===== config.mk =====
export PLATFORM = asap7
export DESIGN_NAME = seq_alu_flat
export DESIGN_NICKNAME = d
export VERILOG_FILES = /design/src/rtl/seq_alu_pkg.sv /design/src/rtl/seq_alu_if.sv /design/src/rtl/seq_alu_divider.sv /design/src/rtl/seq_alu.sv /design/src/flat_wrapper.sv
export SDC_FILE = /design/constraint.sdc
export NUM_CORES = 1
export LEC_CHECK = 0
export ABC_AREA = 1
export CORE_MARGIN = 1.2
export CORE_UTILIZATION = 62
export CORNER = WC
export DETAILED_ROUTE_END_ITERATION = 8
export DONT_BUFFER_PORTS = 1
export PLACE_DENSITY = 0.89
export SETUP_SLACK_MARGIN = 40.0
export SYNTH_ARGS = -nofsm -noshare
export SYNTH_HDL_FRONTEND = slang
export SYNTH_SLANG_ARGS = --single-unit

===== constraint.sdc =====
# times in ps, capacitances in fF
create_clock -name clk -period 1495 [get_ports clk]
set_input_delay 224.25 -clock clk [delete_from_list [all_inputs] [get_ports clk]]
set_output_delay 224.25 -clock clk [all_outputs]
set_load 0.5 [all_outputs]

===== src/rtl/seq_alu_pkg.sv =====
// Shared types for the sequential ALU: operation codes, FSM states and the
// debug view of the control state.
package seq_alu_pkg;

  typedef enum logic [1:0] {
    OP_ADD = 2'b00,
    OP_SUB = 2'b01,
    OP_DIV = 2'b10,
    OP_AND = 2'b11
  } op_e;

  typedef enum logic [1:0] {
    S_IDLE = 2'b00,
    S_DIV  = 2'b01,
    S_DONE = 2'b10
  } state_e;

  typedef struct packed {
    state_e state;
    logic   div_busy;
  } dbg_t;

endpackage


===== src/rtl/seq_alu_if.sv =====
// Operand/result bundle of the sequential ALU. A transfer happens on a rising
// clk edge where valid && ready; the producer holds its payload until then.
interface seq_alu_if #(
  parameter int WIDTH = 8
);
  import seq_alu_pkg::*;

  logic             in_valid;
  logic             in_ready;
  logic [WIDTH-1:0] a;
  logic [WIDTH-1:0] b;
  op_e              op;
  logic             out_valid;
  logic             out_ready;
  logic [WIDTH-1:0] result;
  logic [WIDTH-1:0] remainder;
  logic             carry;
  logic             zero;
  logic             dbz;

  modport master (
    output in_valid, a, b, op, out_ready,
    input  in_ready, out_valid, result, remainder, carry, zero, dbz
  );

  modport slave (
    input  in_valid, a, b, op, out_ready,
    output in_ready, out_valid, result, remainder, carry, zero, dbz
  );
endinterface


===== src/rtl/seq_alu_divider.sv =====
// Iterative unsigned restoring divider: one quotient bit per clk, WIDTH steps.
// done is high during the final step; quotient/remainder carry that step's result.
module seq_alu_divider #(
  parameter int WIDTH = 8
) (
  input  logic             clk,
  input  logic             rst_n,
  input  logic             start,
  input  logic [WIDTH-1:0] dividend,
  input  logic [WIDTH-1:0] divisor,
  output logic             busy,
  output logic             done,
  output logic [WIDTH-1:0] quotient,
  output logic [WIDTH-1:0] remainder
);
  localparam int CNT_W = $clog2(WIDTH + 1);

  logic [WIDTH-1:0] rem_q, quo_q, dvs_q;
  logic [CNT_W-1:0] cnt_q;
  logic [WIDTH:0]   shifted;
  logic             fits;
  logic [WIDTH-1:0] rem_n, quo_n;

  // quo_q starts as the dividend and is shifted out MSB-first while the
  // quotient bits shift in from the bottom.
  always_comb begin
    shifted = {rem_q, quo_q[WIDTH-1]};
    fits    = shifted >= {1'b0, dvs_q};
    rem_n   = fits ? (shifted[WIDTH-1:0] - dvs_q) : shifted[WIDTH-1:0];
    quo_n   = {quo_q[WIDTH-2:0], fits};
  end

  assign busy      = cnt_q != '0;
  assign done      = cnt_q == CNT_W'(1);
  assign quotient  = quo_n;
  assign remainder = rem_n;

  always_ff @(posedge clk) begin
    if (!rst_n) begin
      rem_q <= '0;
      quo_q <= '0;
      dvs_q <= '0;
      cnt_q <= '0;
    end else if (start) begin
      rem_q <= '0;
      quo_q <= dividend;
      dvs_q <= divisor;
      cnt_q <= CNT_W'(WIDTH);
    end else if (busy) begin
      rem_q <= rem_n;
      quo_q <= quo_n;
      cnt_q <= cnt_q - CNT_W'(1);
    end
  end
endmodule


===== src/rtl/seq_alu.sv =====
// Registered 4-op ALU (ADD, SUB, DIV, AND) with valid/ready on both sides.
// Single-cycle ops finish on the accepting edge; DIV runs the iterative divider.
module seq_alu
  import seq_alu_pkg::*;
#(
  parameter int WIDTH = 8
) (
  input  logic           clk,
  input  logic           rst_n,
  seq_alu_if.slave       bus,
  output dbg_t           dbg
);
  state_e           state_q, state_d;
  logic             accept, div_start;
  logic             div_busy, div_done;
  logic [WIDTH-1:0] div_quo, div_rem;
  logic [WIDTH:0]   sum, diff;
  logic [WIDTH-1:0] result_q, rem_q;
  logic             carry_q, zero_q, dbz_q;

  seq_alu_divider #(.WIDTH(WIDTH)) u_div (
    .clk       (clk),
    .rst_n     (rst_n),
    .start     (div_start),
    .dividend  (bus.a),
    .divisor   (bus.b),
    .busy      (div_busy),
    .done      (div_done),
    .quotient  (div_quo),
    .remainder (div_rem)
  );

  always_comb begin
    state_d   = state_q;
    accept    = (state_q == S_IDLE) && bus.in_valid;
    div_start = accept && (bus.op == OP_DIV) && (bus.b != '0);
    sum       = {1'b0, bus.a} + {1'b0, bus.b};
    diff      = {1'b0, bus.a} - {1'b0, bus.b};
    unique case (state_q)
      S_IDLE:  if (accept) state_d = div_start ? S_DIV : S_DONE;
      S_DIV:   if (div_done) state_d = S_DONE;
      S_DONE:  if (bus.out_ready) state_d = S_IDLE;
      default: state_d = S_IDLE;
    endcase
  end

  // Output registers only load on accept or divider completion, so they hold
  // through backpressure and keep their last value after the handshake.
  always_ff @(posedge clk) begin
    if (!rst_n) begin
      state_q  <= S_IDLE;
      result_q <= '0;
      rem_q    <= '0;
      carry_q  <= 1'b0;
      zero_q   <= 1'b0;
      dbz_q    <= 1'b0;
    end else begin
      state_q <= state_d;
      if (accept) begin
        unique case (bus.op)
          OP_ADD: begin
            result_q <= sum[WIDTH-1:0];
            rem_q    <= '0;
            carry_q  <= sum[WIDTH];
            zero_q   <= sum[WIDTH-1:0] == '0;
            dbz_q    <= 1'b0;
          end
          OP_SUB: begin
            result_q <= diff[WIDTH-1:0];
            rem_q    <= '0;
            carry_q  <= diff[WIDTH];
            zero_q   <= diff[WIDTH-1:0] == '0;
            dbz_q    <= 1'b0;
          end
          OP_AND: begin
            result_q <= bus.a & bus.b;
            rem_q    <= '0;
            carry_q  <= 1'b0;
            zero_q   <= (bus.a & bus.b) == '0;
            dbz_q    <= 1'b0;
          end
          OP_DIV: begin
            if (bus.b == '0) begin
              result_q <= '1;
              rem_q    <= bus.a;
              carry_q  <= 1'b0;
              zero_q   <= 1'b0;
              dbz_q    <= 1'b1;
            end
          end
          default: ;
        endcase
      end else if (state_q == S_DIV && div_done) begin
        result_q <= div_quo;
        rem_q    <= div_rem;
        carry_q  <= 1'b0;
        zero_q   <= div_quo == '0;
        dbz_q    <= 1'b0;
      end
    end
  end

  assign bus.in_ready  = state_q == S_IDLE;
  assign bus.out_valid = state_q == S_DONE;
  assign bus.result    = result_q;
  assign bus.remainder = rem_q;
  assign bus.carry     = carry_q;
  assign bus.zero      = zero_q;
  assign bus.dbz       = dbz_q;
  assign dbg.state     = state_q;
  assign dbg.div_busy  = div_busy;
endmodule


===== src/flat_wrapper.sv =====
// flat-port wrapper written by rule: the top's interface ports become plain ports
module seq_alu_flat import seq_alu_pkg::*;
#(
  parameter int WIDTH = 8
)
  (clk, rst_n, dbg, bus_in_valid, bus_a, bus_b, bus_op, bus_out_ready, bus_in_ready, bus_out_valid, bus_result, bus_remainder, bus_carry, bus_zero, bus_dbz);
  seq_alu_if #(.WIDTH(WIDTH)) bus_i ();
  input  logic clk;
  input  logic rst_n;
  output dbg_t dbg;
  input wire logic [$bits(bus_i.in_valid)-1:0] bus_in_valid;
  input wire logic [$bits(bus_i.a)-1:0] bus_a;
  input wire logic [$bits(bus_i.b)-1:0] bus_b;
  input wire logic [$bits(bus_i.op)-1:0] bus_op;
  input wire logic [$bits(bus_i.out_ready)-1:0] bus_out_ready;
  output wire logic [$bits(bus_i.in_ready)-1:0] bus_in_ready;
  output wire logic [$bits(bus_i.out_valid)-1:0] bus_out_valid;
  output wire logic [$bits(bus_i.result)-1:0] bus_result;
  output wire logic [$bits(bus_i.remainder)-1:0] bus_remainder;
  output wire logic [$bits(bus_i.carry)-1:0] bus_carry;
  output wire logic [$bits(bus_i.zero)-1:0] bus_zero;
  output wire logic [$bits(bus_i.dbz)-1:0] bus_dbz;
  assign bus_i.in_valid = bus_in_valid;
  assign bus_i.a = bus_a;
  assign bus_i.b = bus_b;
  assign bus_i.op = bus_op;
  assign bus_i.out_ready = bus_out_ready;
  assign bus_in_ready = bus_i.in_ready;
  assign bus_out_valid = bus_i.out_valid;
  assign bus_result = bus_i.result;
  assign bus_remainder = bus_i.remainder;
  assign bus_carry = bus_i.carry;
  assign bus_zero = bus_i.zero;
  assign bus_dbz = bus_i.dbz;
  seq_alu #(.WIDTH(WIDTH)) u_core (.clk(clk), .rst_n(rst_n), .bus(bus_i), .dbg(dbg));
endmodule

==> results of run 1 <==
## power by group through the flow
stage | sequential [mW] | combinational, mW | clock [mW]
global route | 0.0434 | 0.0784 | 0.0149
finish | 0.0430 | 0.0746 | 0.0142
CTS | 0.0430 | 0.0742 | 0.0142
global placement | 0.0441 | 0.0729 | 0
detailed placement | 0.0443 | 0.0741 | 0
floorplan | 0.0432 | 0.0711 | 0
## cell families (layout without fill, tap and decap cells)
family                   count (synthesis)  in the layout
XOR/XNOR                                25             25
adder cells (fa/ha/maj)                 12             12
flip-flops                              49             49
buffers and inverters                  113             97
AO/OA/AOI/OAI                          161            161
AND/OR/NAND/NOR                        141            141
## layer usage
metal	global-route usage, %	share of wire [%]
M3	19.7	48
M6	0	0
M4	3.65	15
M2	22.5	35
M7	0	0
M5	1.51	2.0
## state kept, by name, indices dropped and copies added (netlist names)
signal / flops
u_core.u_div.dvs_q: 8
u_core.bus.carry: 1
u_core.u_div.rem_q: 8
u_core.state_q: 2
u_core.bus.result: 8
u_core.bus.dbz: 1
u_core.bus.zero: 1
u_core.u_div.quo_q: 8
u_core.bus.remainder: 8
u_core.u_div.cnt_q: 4
## per-stage QoR
| step | setup slack, ps | instance area [sq um] |
|---|---|---|
| 6_report | 801 | 58.4 |
| 5_1_grt | 785 | 58.4 |
| 4_1_cts | 800 | 58.4 |
| 3_5_place_dp | 710 | 57.8 |
| 3_3_place_gp | 719 | 57.8 |
| 2_1_floorplan | 732 | 57.7 |
## cell type report
type                    instances  area share, %
clock buffers                   7          0.949
clock inverters                 1          0.125
inverters                      88           6.69
multi-input cells             339           64.2
flip-flops and latches         49           24.5
well taps                      70           3.49
repair buffers                  1          0.125
## layout by cell type, fill, tap and decap left out, types with 3 or more instances in the layout
cell / n
OAI21x1: 28
NOR2x2: 4
XNOR2x2: 3
OA21x2: 25
MAJx2: 6
FAx1: 6
AND4x1: 3
XOR2x2: 22
BUFx2: 7
INVx1: 84
AND3x1: 7
OAI22x1: 6
AND2x2: 23
NAND3x1: 4
OA211x2: 4
AOI21x1: 41
NOR2x1: 43
OR3x1: 10
INVx2: 4
AO21x1: 34
NAND2x1: 37
AO22x1: 3
AOI22x1: 13
DFFHQNx1: 49
## worst max-delay path by stage
stage	endpoint	slack [ps]
after floorplan	u_core.bus.zero	732
after global placement	u_core.bus.zero	719
after detailed placement	u_core.bus.zero	710
after CTS	u_core.bus.zero	800
after global routing	u_core.bus.zero	785
final	u_core.bus.zero	801
## synthesized netlist by cell type (3+ instances only)
library cell	number
NOR2x1	43
NAND3x1	4
OR3x1	10
AOI22x1	13
INVx2	3
OA21x2	25
XNOR2x2	3
XOR2x2	22
OA211x2	4
AND2x2	23
NOR2x2	4
NAND2x1	37
MAJx2	6
DFFHQNx1	49
BUFx3	4
BUFx2	18
AO21x1	34
OAI22x1	6
AND3x1	7
AOI21x1	41
OAI21x1	28
FAx1	6
AO22x1	3
AND4x1	3
INVx1	85
==> qor.yml, run 1 <==
final_layout_size_suffix_gt1_share_pct: 22.1
rr_startpoint: "u_core.state_q[0]"
finalSetupViolCount: 0
yosys_warnings: 1
cts_hold_buf: 0
synth-simple-area-share_pct: 23.0
worstSetupStartpoint: "bus_b[0]"
clkSinkCount: 49
holdCritPathClass: "reg -> reg"
timing_max_transition_violations_final: 0
synth_largest_area_cell: "DFFHQNx1"
cts_buffer_depth: 2
arrival_ps: 756
synth_area_sq_um: 57.7
crit_type: "in -> reg"
hold-path-endpoint: "u_core.u_div.dvs_q[5]"
synthArstFlopShare_pct: 0
die_w_microns: 12.0
combinationalPowerShare_pct: 56.6
vias_per_cell: 7.61
multiInputGateArea_sq_um: 37.5
start_util_pct: 63.9
status: "complete, no violations"
worstReg2RegEnd: "u_core.bus.result[0]"
worst_clock_skew_ps: 11.3
fp.dieH_microns: 12.0
grt_pass1_wl_microns: 1860
cp-start-kind: "input pin"
power_frac_seq_pct: 32.6
ant_nets: 0
min_from: "u_core.u_div.dvs_q[5]"
synthCells: 501
diodes: 0
clkSlewWorstSetupHoldPaths_ps: 73
cp_slowest_cell: "FAx1"
endpoint_kind: "flop"
finalPower_mw: 0.132
min_path_cells: 1
p_leak_nw: 634
vias: 4224
synthDistinctLibCells: 39
route.m3.wl_microns: 574
clock.fmax_ghz: 1.44
synth_area_leaders: "DFFHQNx1 25%, AOI21x1 8.3%, NOR2x1 6.5%"
required_ps: 1557
p_per_area_nw_per_um2: 2260
drcViolationCount: 0
drv_cap: 0
gr-usage-all-layers_pct: 9.81
critPathTopFamily: "adder cells"
regArea_sq_um: 14.3
r2r_cells: 9
num_rows: 35
hold_viol: 0
htree_levels: 2
critPathMaxStageDelay_ps: 65
tightestPinTransition_ps: 240
wl_m2_microns: 417
ys_seq_elements: 49
rrSetupSlack_ps: 860
tritoncts: "built"
drt_iter0_markers: 91
io_pins: 46
synthXorXnorAreaFrac_pct: 6.95
crit_chain: "INVx1, OR2x2, FAx1, INVx1, MAJx2, AO21x1, AO21x1, MAJx2, FAx1, AND4x1, AND2x2, NAND3x1, NOR2x1, AO21x1, OAI21x1, AOI21x1"
seq_area_frac_synth_pct: 24.8
synth_flop_cell: "DFFHQNx1"
dieArea_sq_um: 145
netSwitchingPower_mw: 0.0587
path_buf_inv: 2
clk_latency_ps: 89
dp_hpwl_microns: 960
cts_resized: 0
fin_setup_tns_ps: 0
syn_to_final_growth_pct: 1.24
synth_comb_area_leader: "compound AO/OA/AOI/OAI gates"
gp_congestion: 0.590
numPortBuffers: 0
pwr-share-clk_pct: 10.8
ir_drop_mv: 1.02
first_pass_iters: 4
relSlewSlack_pct: 24.9
yosys.area.top_type_share_pct: 24.8
p_sw_share_pct: 44.5
avgRoutedWirePerCell_microns: 2.15
crit_top_cell: "AO21x1"
synth_fa_ha_area_share_pct: 3.49
postSynthAreaPerCell_sq_um: 0.115
grt_setup_unrepaired: "false"
fillers: 477
period_needed_ps: 694
cts_buffers: 5
grt_max_degree: 25
post-place-cells: 547
m4WireLength_microns: 179
layout.nets: 512
critPathMaxFanout: 5
cp_num_cells: 16
period_share_pct: 46.5
final_cells: 555
grt_pass1_vias: 3752
syn-num-nets: 529
synth_compound_area_share_pct: 31.5
core_area_sq_um: 90.3
grt_overflow: 0
holdWs_ps: 92.6
post-cts-setup-buffers: 0
root_buffer: "BUFx2"
internal_power_mw: 0.0725
drt_wl_total_microns: 1200
final_util_pct: 64.7
Note: power is estimated with default switching activity, not from simulation.
==> run 2: changes to the inputs <==
--- a/config.mk
+++ b/config.mk
@@ -5,13 +5,13 @@
 export SDC_FILE = /design/constraint.sdc
 export NUM_CORES = 1
 export LEC_CHECK = 0
-export ABC_AREA = 1
+export ABC_AREA = 0
 export CORE_MARGIN = 1.2
-export CORE_UTILIZATION = 62
+export CORE_UTILIZATION = 58
 export CORNER = WC
 export DETAILED_ROUTE_END_ITERATION = 8
 export DONT_BUFFER_PORTS = 1
-export PLACE_DENSITY = 0.89
+export PLACE_DENSITY = 0.88
 export SETUP_SLACK_MARGIN = 40.0
 export SYNTH_ARGS = -nofsm -noshare
 export SYNTH_HDL_FRONTEND = slang
==> constraint.sdc (replaced) <==
# times in ps, capacitances in fF
create_clock -name clk -period 600 [get_ports clk]
set_input_delay 90 -clock clk [delete_from_list [all_inputs] [get_ports clk]]
set_output_delay 90 -clock clk [all_outputs]
set_load 0.5 [all_outputs]
==> qor.yml, run 2 <==
status: "complete, no violations"
ys_seq_elements: 49  # unchanged
finalSetupViolCount: 0  # unchanged
postSynthAreaPerCell_sq_um: 0.119  # +3.0%
synthCells: 487  # -2.8%
rr_startpoint: "u_core.u_div.rem_q[1]"
final_util_pct: 61.8  # -2.8 points
layout.nets: 509  # -0.59%
drt_wl_total_microns: 1350  # +13%
worstSetupEndpoint: "u_core.bus.remainder[6]"
fp.dieH_microns: 12.4  # +2.8%
regArea_sq_um: 14.3  # unchanged
endpoint_kind: "flop"
avgRoutedWirePerCell_microns: 2.43  # +13%
worstSetupStartpoint: "u_core.u_div.rem_q[1]"
critPathMaxFanout: 4  # -1
core_area_sq_um: 96.6  # +6.9%
first_pass_iters: 4  # unchanged
netSwitchingPower_mw: 0.140  # +140%
start_util_pct: 59.8  # -4.0 points
synth_area_leaders: "DFFHQNx1 25%, BUFx2 5.7%, XNOR2x2 5.6%"
p_leak_nw: 680  # +7.4%
vias: 4454  # +5.4%
timing_max_transition_violations_final: 0  # unchanged
ir_drop_mv: 1.94  # +90%
tritoncts: "built"
mostFrequentLayoutCells: "64 x INVx1, 49 x DFFHQNx1, 41 x BUFx2"
dp_hpwl_microns: 991  # +3.2%
htree_levels: 2  # unchanged
synth_largest_area_cell: "DFFHQNx1"
layout_commonest_cell: "INVx1"
io_pins: 46  # unchanged
critPathMaxStageDelay_ps: 104  # +39 ps
synth_common_cells: "69 x INVx1, 49 x DFFHQNx1, 45 x BUFx2"
seq_area_frac_synth_pct: 24.7  # -0.037 points
cp-start-kind: "flop"
cp_slowest_cell: "DFFHQNx1"
dieArea_sq_um: 153  # +5.6%
worst_clock_skew_ps: 7.99  # -3.31 ps
crit_chain: "INVx2, OA222x2, OR3x1, INVx1, FAx1, INVx1, MAJx2, MAJx2, AND3x1, OR3x1, OR4x1, OAI22x1"
drcViolationCount: 0  # unchanged
top_usage_layer: "M3"
hold_viol: 0  # unchanged
grtUsagem4_pct: 2.88  # -0.77 points
synth_area_sq_um: 57.8  # +0.15%
r2r_cells: 12  # +3
arrival_ps: 645  # -111 ps
diodes: 0  # unchanged
ant_nets: 0  # unchanged
clock.fmax_ghz: 1.74
gr-usage-all-layers_pct: 10.5  # +0.72 points
p_sw_share_pct: 38.5  # -6.1 points
use_m3_pct: 23.4  # +3.7 points
p_per_area_nw_per_um2: 6070  # +170%
period_share_pct: 95.6
grt_max_degree: 33  # +32%
period_needed_ps: 574
min_path_cells: 2  # +1
pwr-share-clk_pct: 9.3  # -1.5 points
fillers: 449  # -5.9%
drt_iter0_markers: 176  # +93%
clkSinkCount: 49  # unchanged
clk_latency_ps: 87  # -2 ps
numPortBuffers: 0  # unchanged
multiInputGateArea_sq_um: 36.9  # -1.4%
clkSlewWorstSetupHoldPaths_ps: 65  # -8 ps
crit_type: "reg -> reg"
syn_to_final_growth_pct: 3.36
rrSetupSlack_ps: 26  # -833 ps
vias_per_cell: 8.04  # +5.6%
m2_usage_pct: 21.8  # -0.72 points
holdCritPathClass: "in -> reg"
num_rows: 36  # +2.9%
yosys.area.top_type_share_pct: 24.7  # -0.037 points
die_w_microns: 12.4  # +2.8%
relSlewSlack_pct: 27.9  # +3.1 points
synth.most_common_cell: "INVx1"
grt_setup_unrepaired: "true"
finalPower_mw: 0.363  # +180%
power_frac_seq_pct: 32.9  # +0.3 points
synthArstFlopShare_pct: 0  # unchanged
syn-num-nets: 515  # -2.6%
synth_flop_cell: "DFFHQNx1"
drv_cap: 0  # unchanged
internal_power_mw: 0.222  # +210%
final_layout_size_suffix_gt1_share_pct: 39.0  # +17 points
yosys_warnings: 1  # unchanged
worstReg2RegEnd: "u_core.bus.remainder[6]"
gp_congestion: 0.574  # -2.7%
cts_buffer_depth: 2  # unchanged
cts_buffers: 5  # unchanged
required_ps: 672  # -885 ps
synthDistinctLibCells: 40  # +2.6%
grt_pass1_vias: 4142  # +10%
grt_pass1_wl_microns: 2040  # +9.5%
tightestPinTransition_ps: 231  # -9.79 ps
combinationalPowerShare_pct: 57.9  # +1.3 points
root_buffer: "BUFx2"
grt_overflow: 0  # unchanged
[run 2: cell count changes after synthesis, moves of 9 or more]
cell / change
BUFx2: +27
NOR2x1: -33
AO22x1: +11
XOR2x2: -11
OAI21x1: -24
OA211x2: +23
AOI22x1: -11
INVx1: -16
AOI21x1: -33
AND3x1: +15
NAND2x1: -11
AND4x1: +9
XNOR2x2: +17
[run 2: final cells by class]
type                            instances  area share, %
Clock buffer                            8          0.977
Inverter                               69           5.32
Multi-Input combinational cell        321           61.8
Sequential cell                        49           23.9
Tap cell                               72           3.52
Timing Repair Buffer                   35           4.42
[run 2: how the worst min path moves through the flow]
| stage | startpoint | end | slack, ps |
|---|---|---|---|
| finish | rst_n | u_core.bus.remainder[6] | 13 |
| floorplan | u_core.bus.remainder[6] | u_core.bus.remainder[6] | 96 |
| global placement | rst_n | u_core.state_q[0] | 98 |
| global route | rst_n | u_core.bus.remainder[7] | 5 |
| CTS | rst_n | u_core.bus.result[7] | 0.2 |
| detailed placement | rst_n | u_core.state_q[0] | 97 |
[run 2: cell families after synthesis]
| family | Yosys count | share of synthesized area [%] |
|---|---|---|
| compound gates | 138 | 28.3 |
| xor+xnor | 31 | 8.60 |
| fa+ha+maj | 20 | 5.30 |
| buf+inv | 117 | 11.5 |
| flops | 49 | 24.7 |
| simple gates | 132 | 21.6 |
[run 2: power by group through the flow]
stage | sequential (mW) | clock [mW] | combinational (mW)
after global routing | 0.120 | 0.0355 | 0.217
after detailed placement | 0.122 | 0 | 0.200
after floorplan | 0.117 | 0 | 0.192
after global placement | 0.122 | 0 | 0.198
final | 0.119 | 0.0336 | 0.210
after CTS | 0.119 | 0.0334 | 0.205
[run 2: worst max-delay path, delay by kind of cell (launching register included)]
family	cells	cell delay, ps
simple gates	4	168
fa+ha+maj	3	133
flops	1	104
compound gates	2	77
buf+inv	3	74
[run 2: per-stage QoR]
| stage | instances | hold slack, ps | worst slack, ps | setup TNS [ps] | cell area, sq um |
|---|---|---|---|---|---|
| final | 554 | 13.3 | 26.4 | 0 | 59.7 |
| after global routing | 554 | 5.48 | 13.5 | 0 | 59.7 |
| after CTS | 549 | 0.195 | 32.0 | 0 | 59.3 |
| after detailed placement | 528 | 97.5 | -71.7 | -132 | 57.7 |
| after global placement | 528 | 97.9 | -55.7 | -106 | 57.7 |
| after floorplan | 487 | 96.2 | -131 | -310 | 58.2 |
[run 2: repair_timing]
item / CTS / global route
pin swaps: 6 / 6
endpoints found under the setup margin: 4 / 4
gates resized for setup: 3 / 3
setup buffers: 9 / 3
hold buffers: 4 / 2
hold endpoints to repair: 9 / 11
[run 2: per-layer routing]
layer,wire length (microns),vias to the layer above
M7,0,-
M6,1,0
M5,39,3
M4,208,36
M3,702,380
M2,396,2387
M1,-,1648
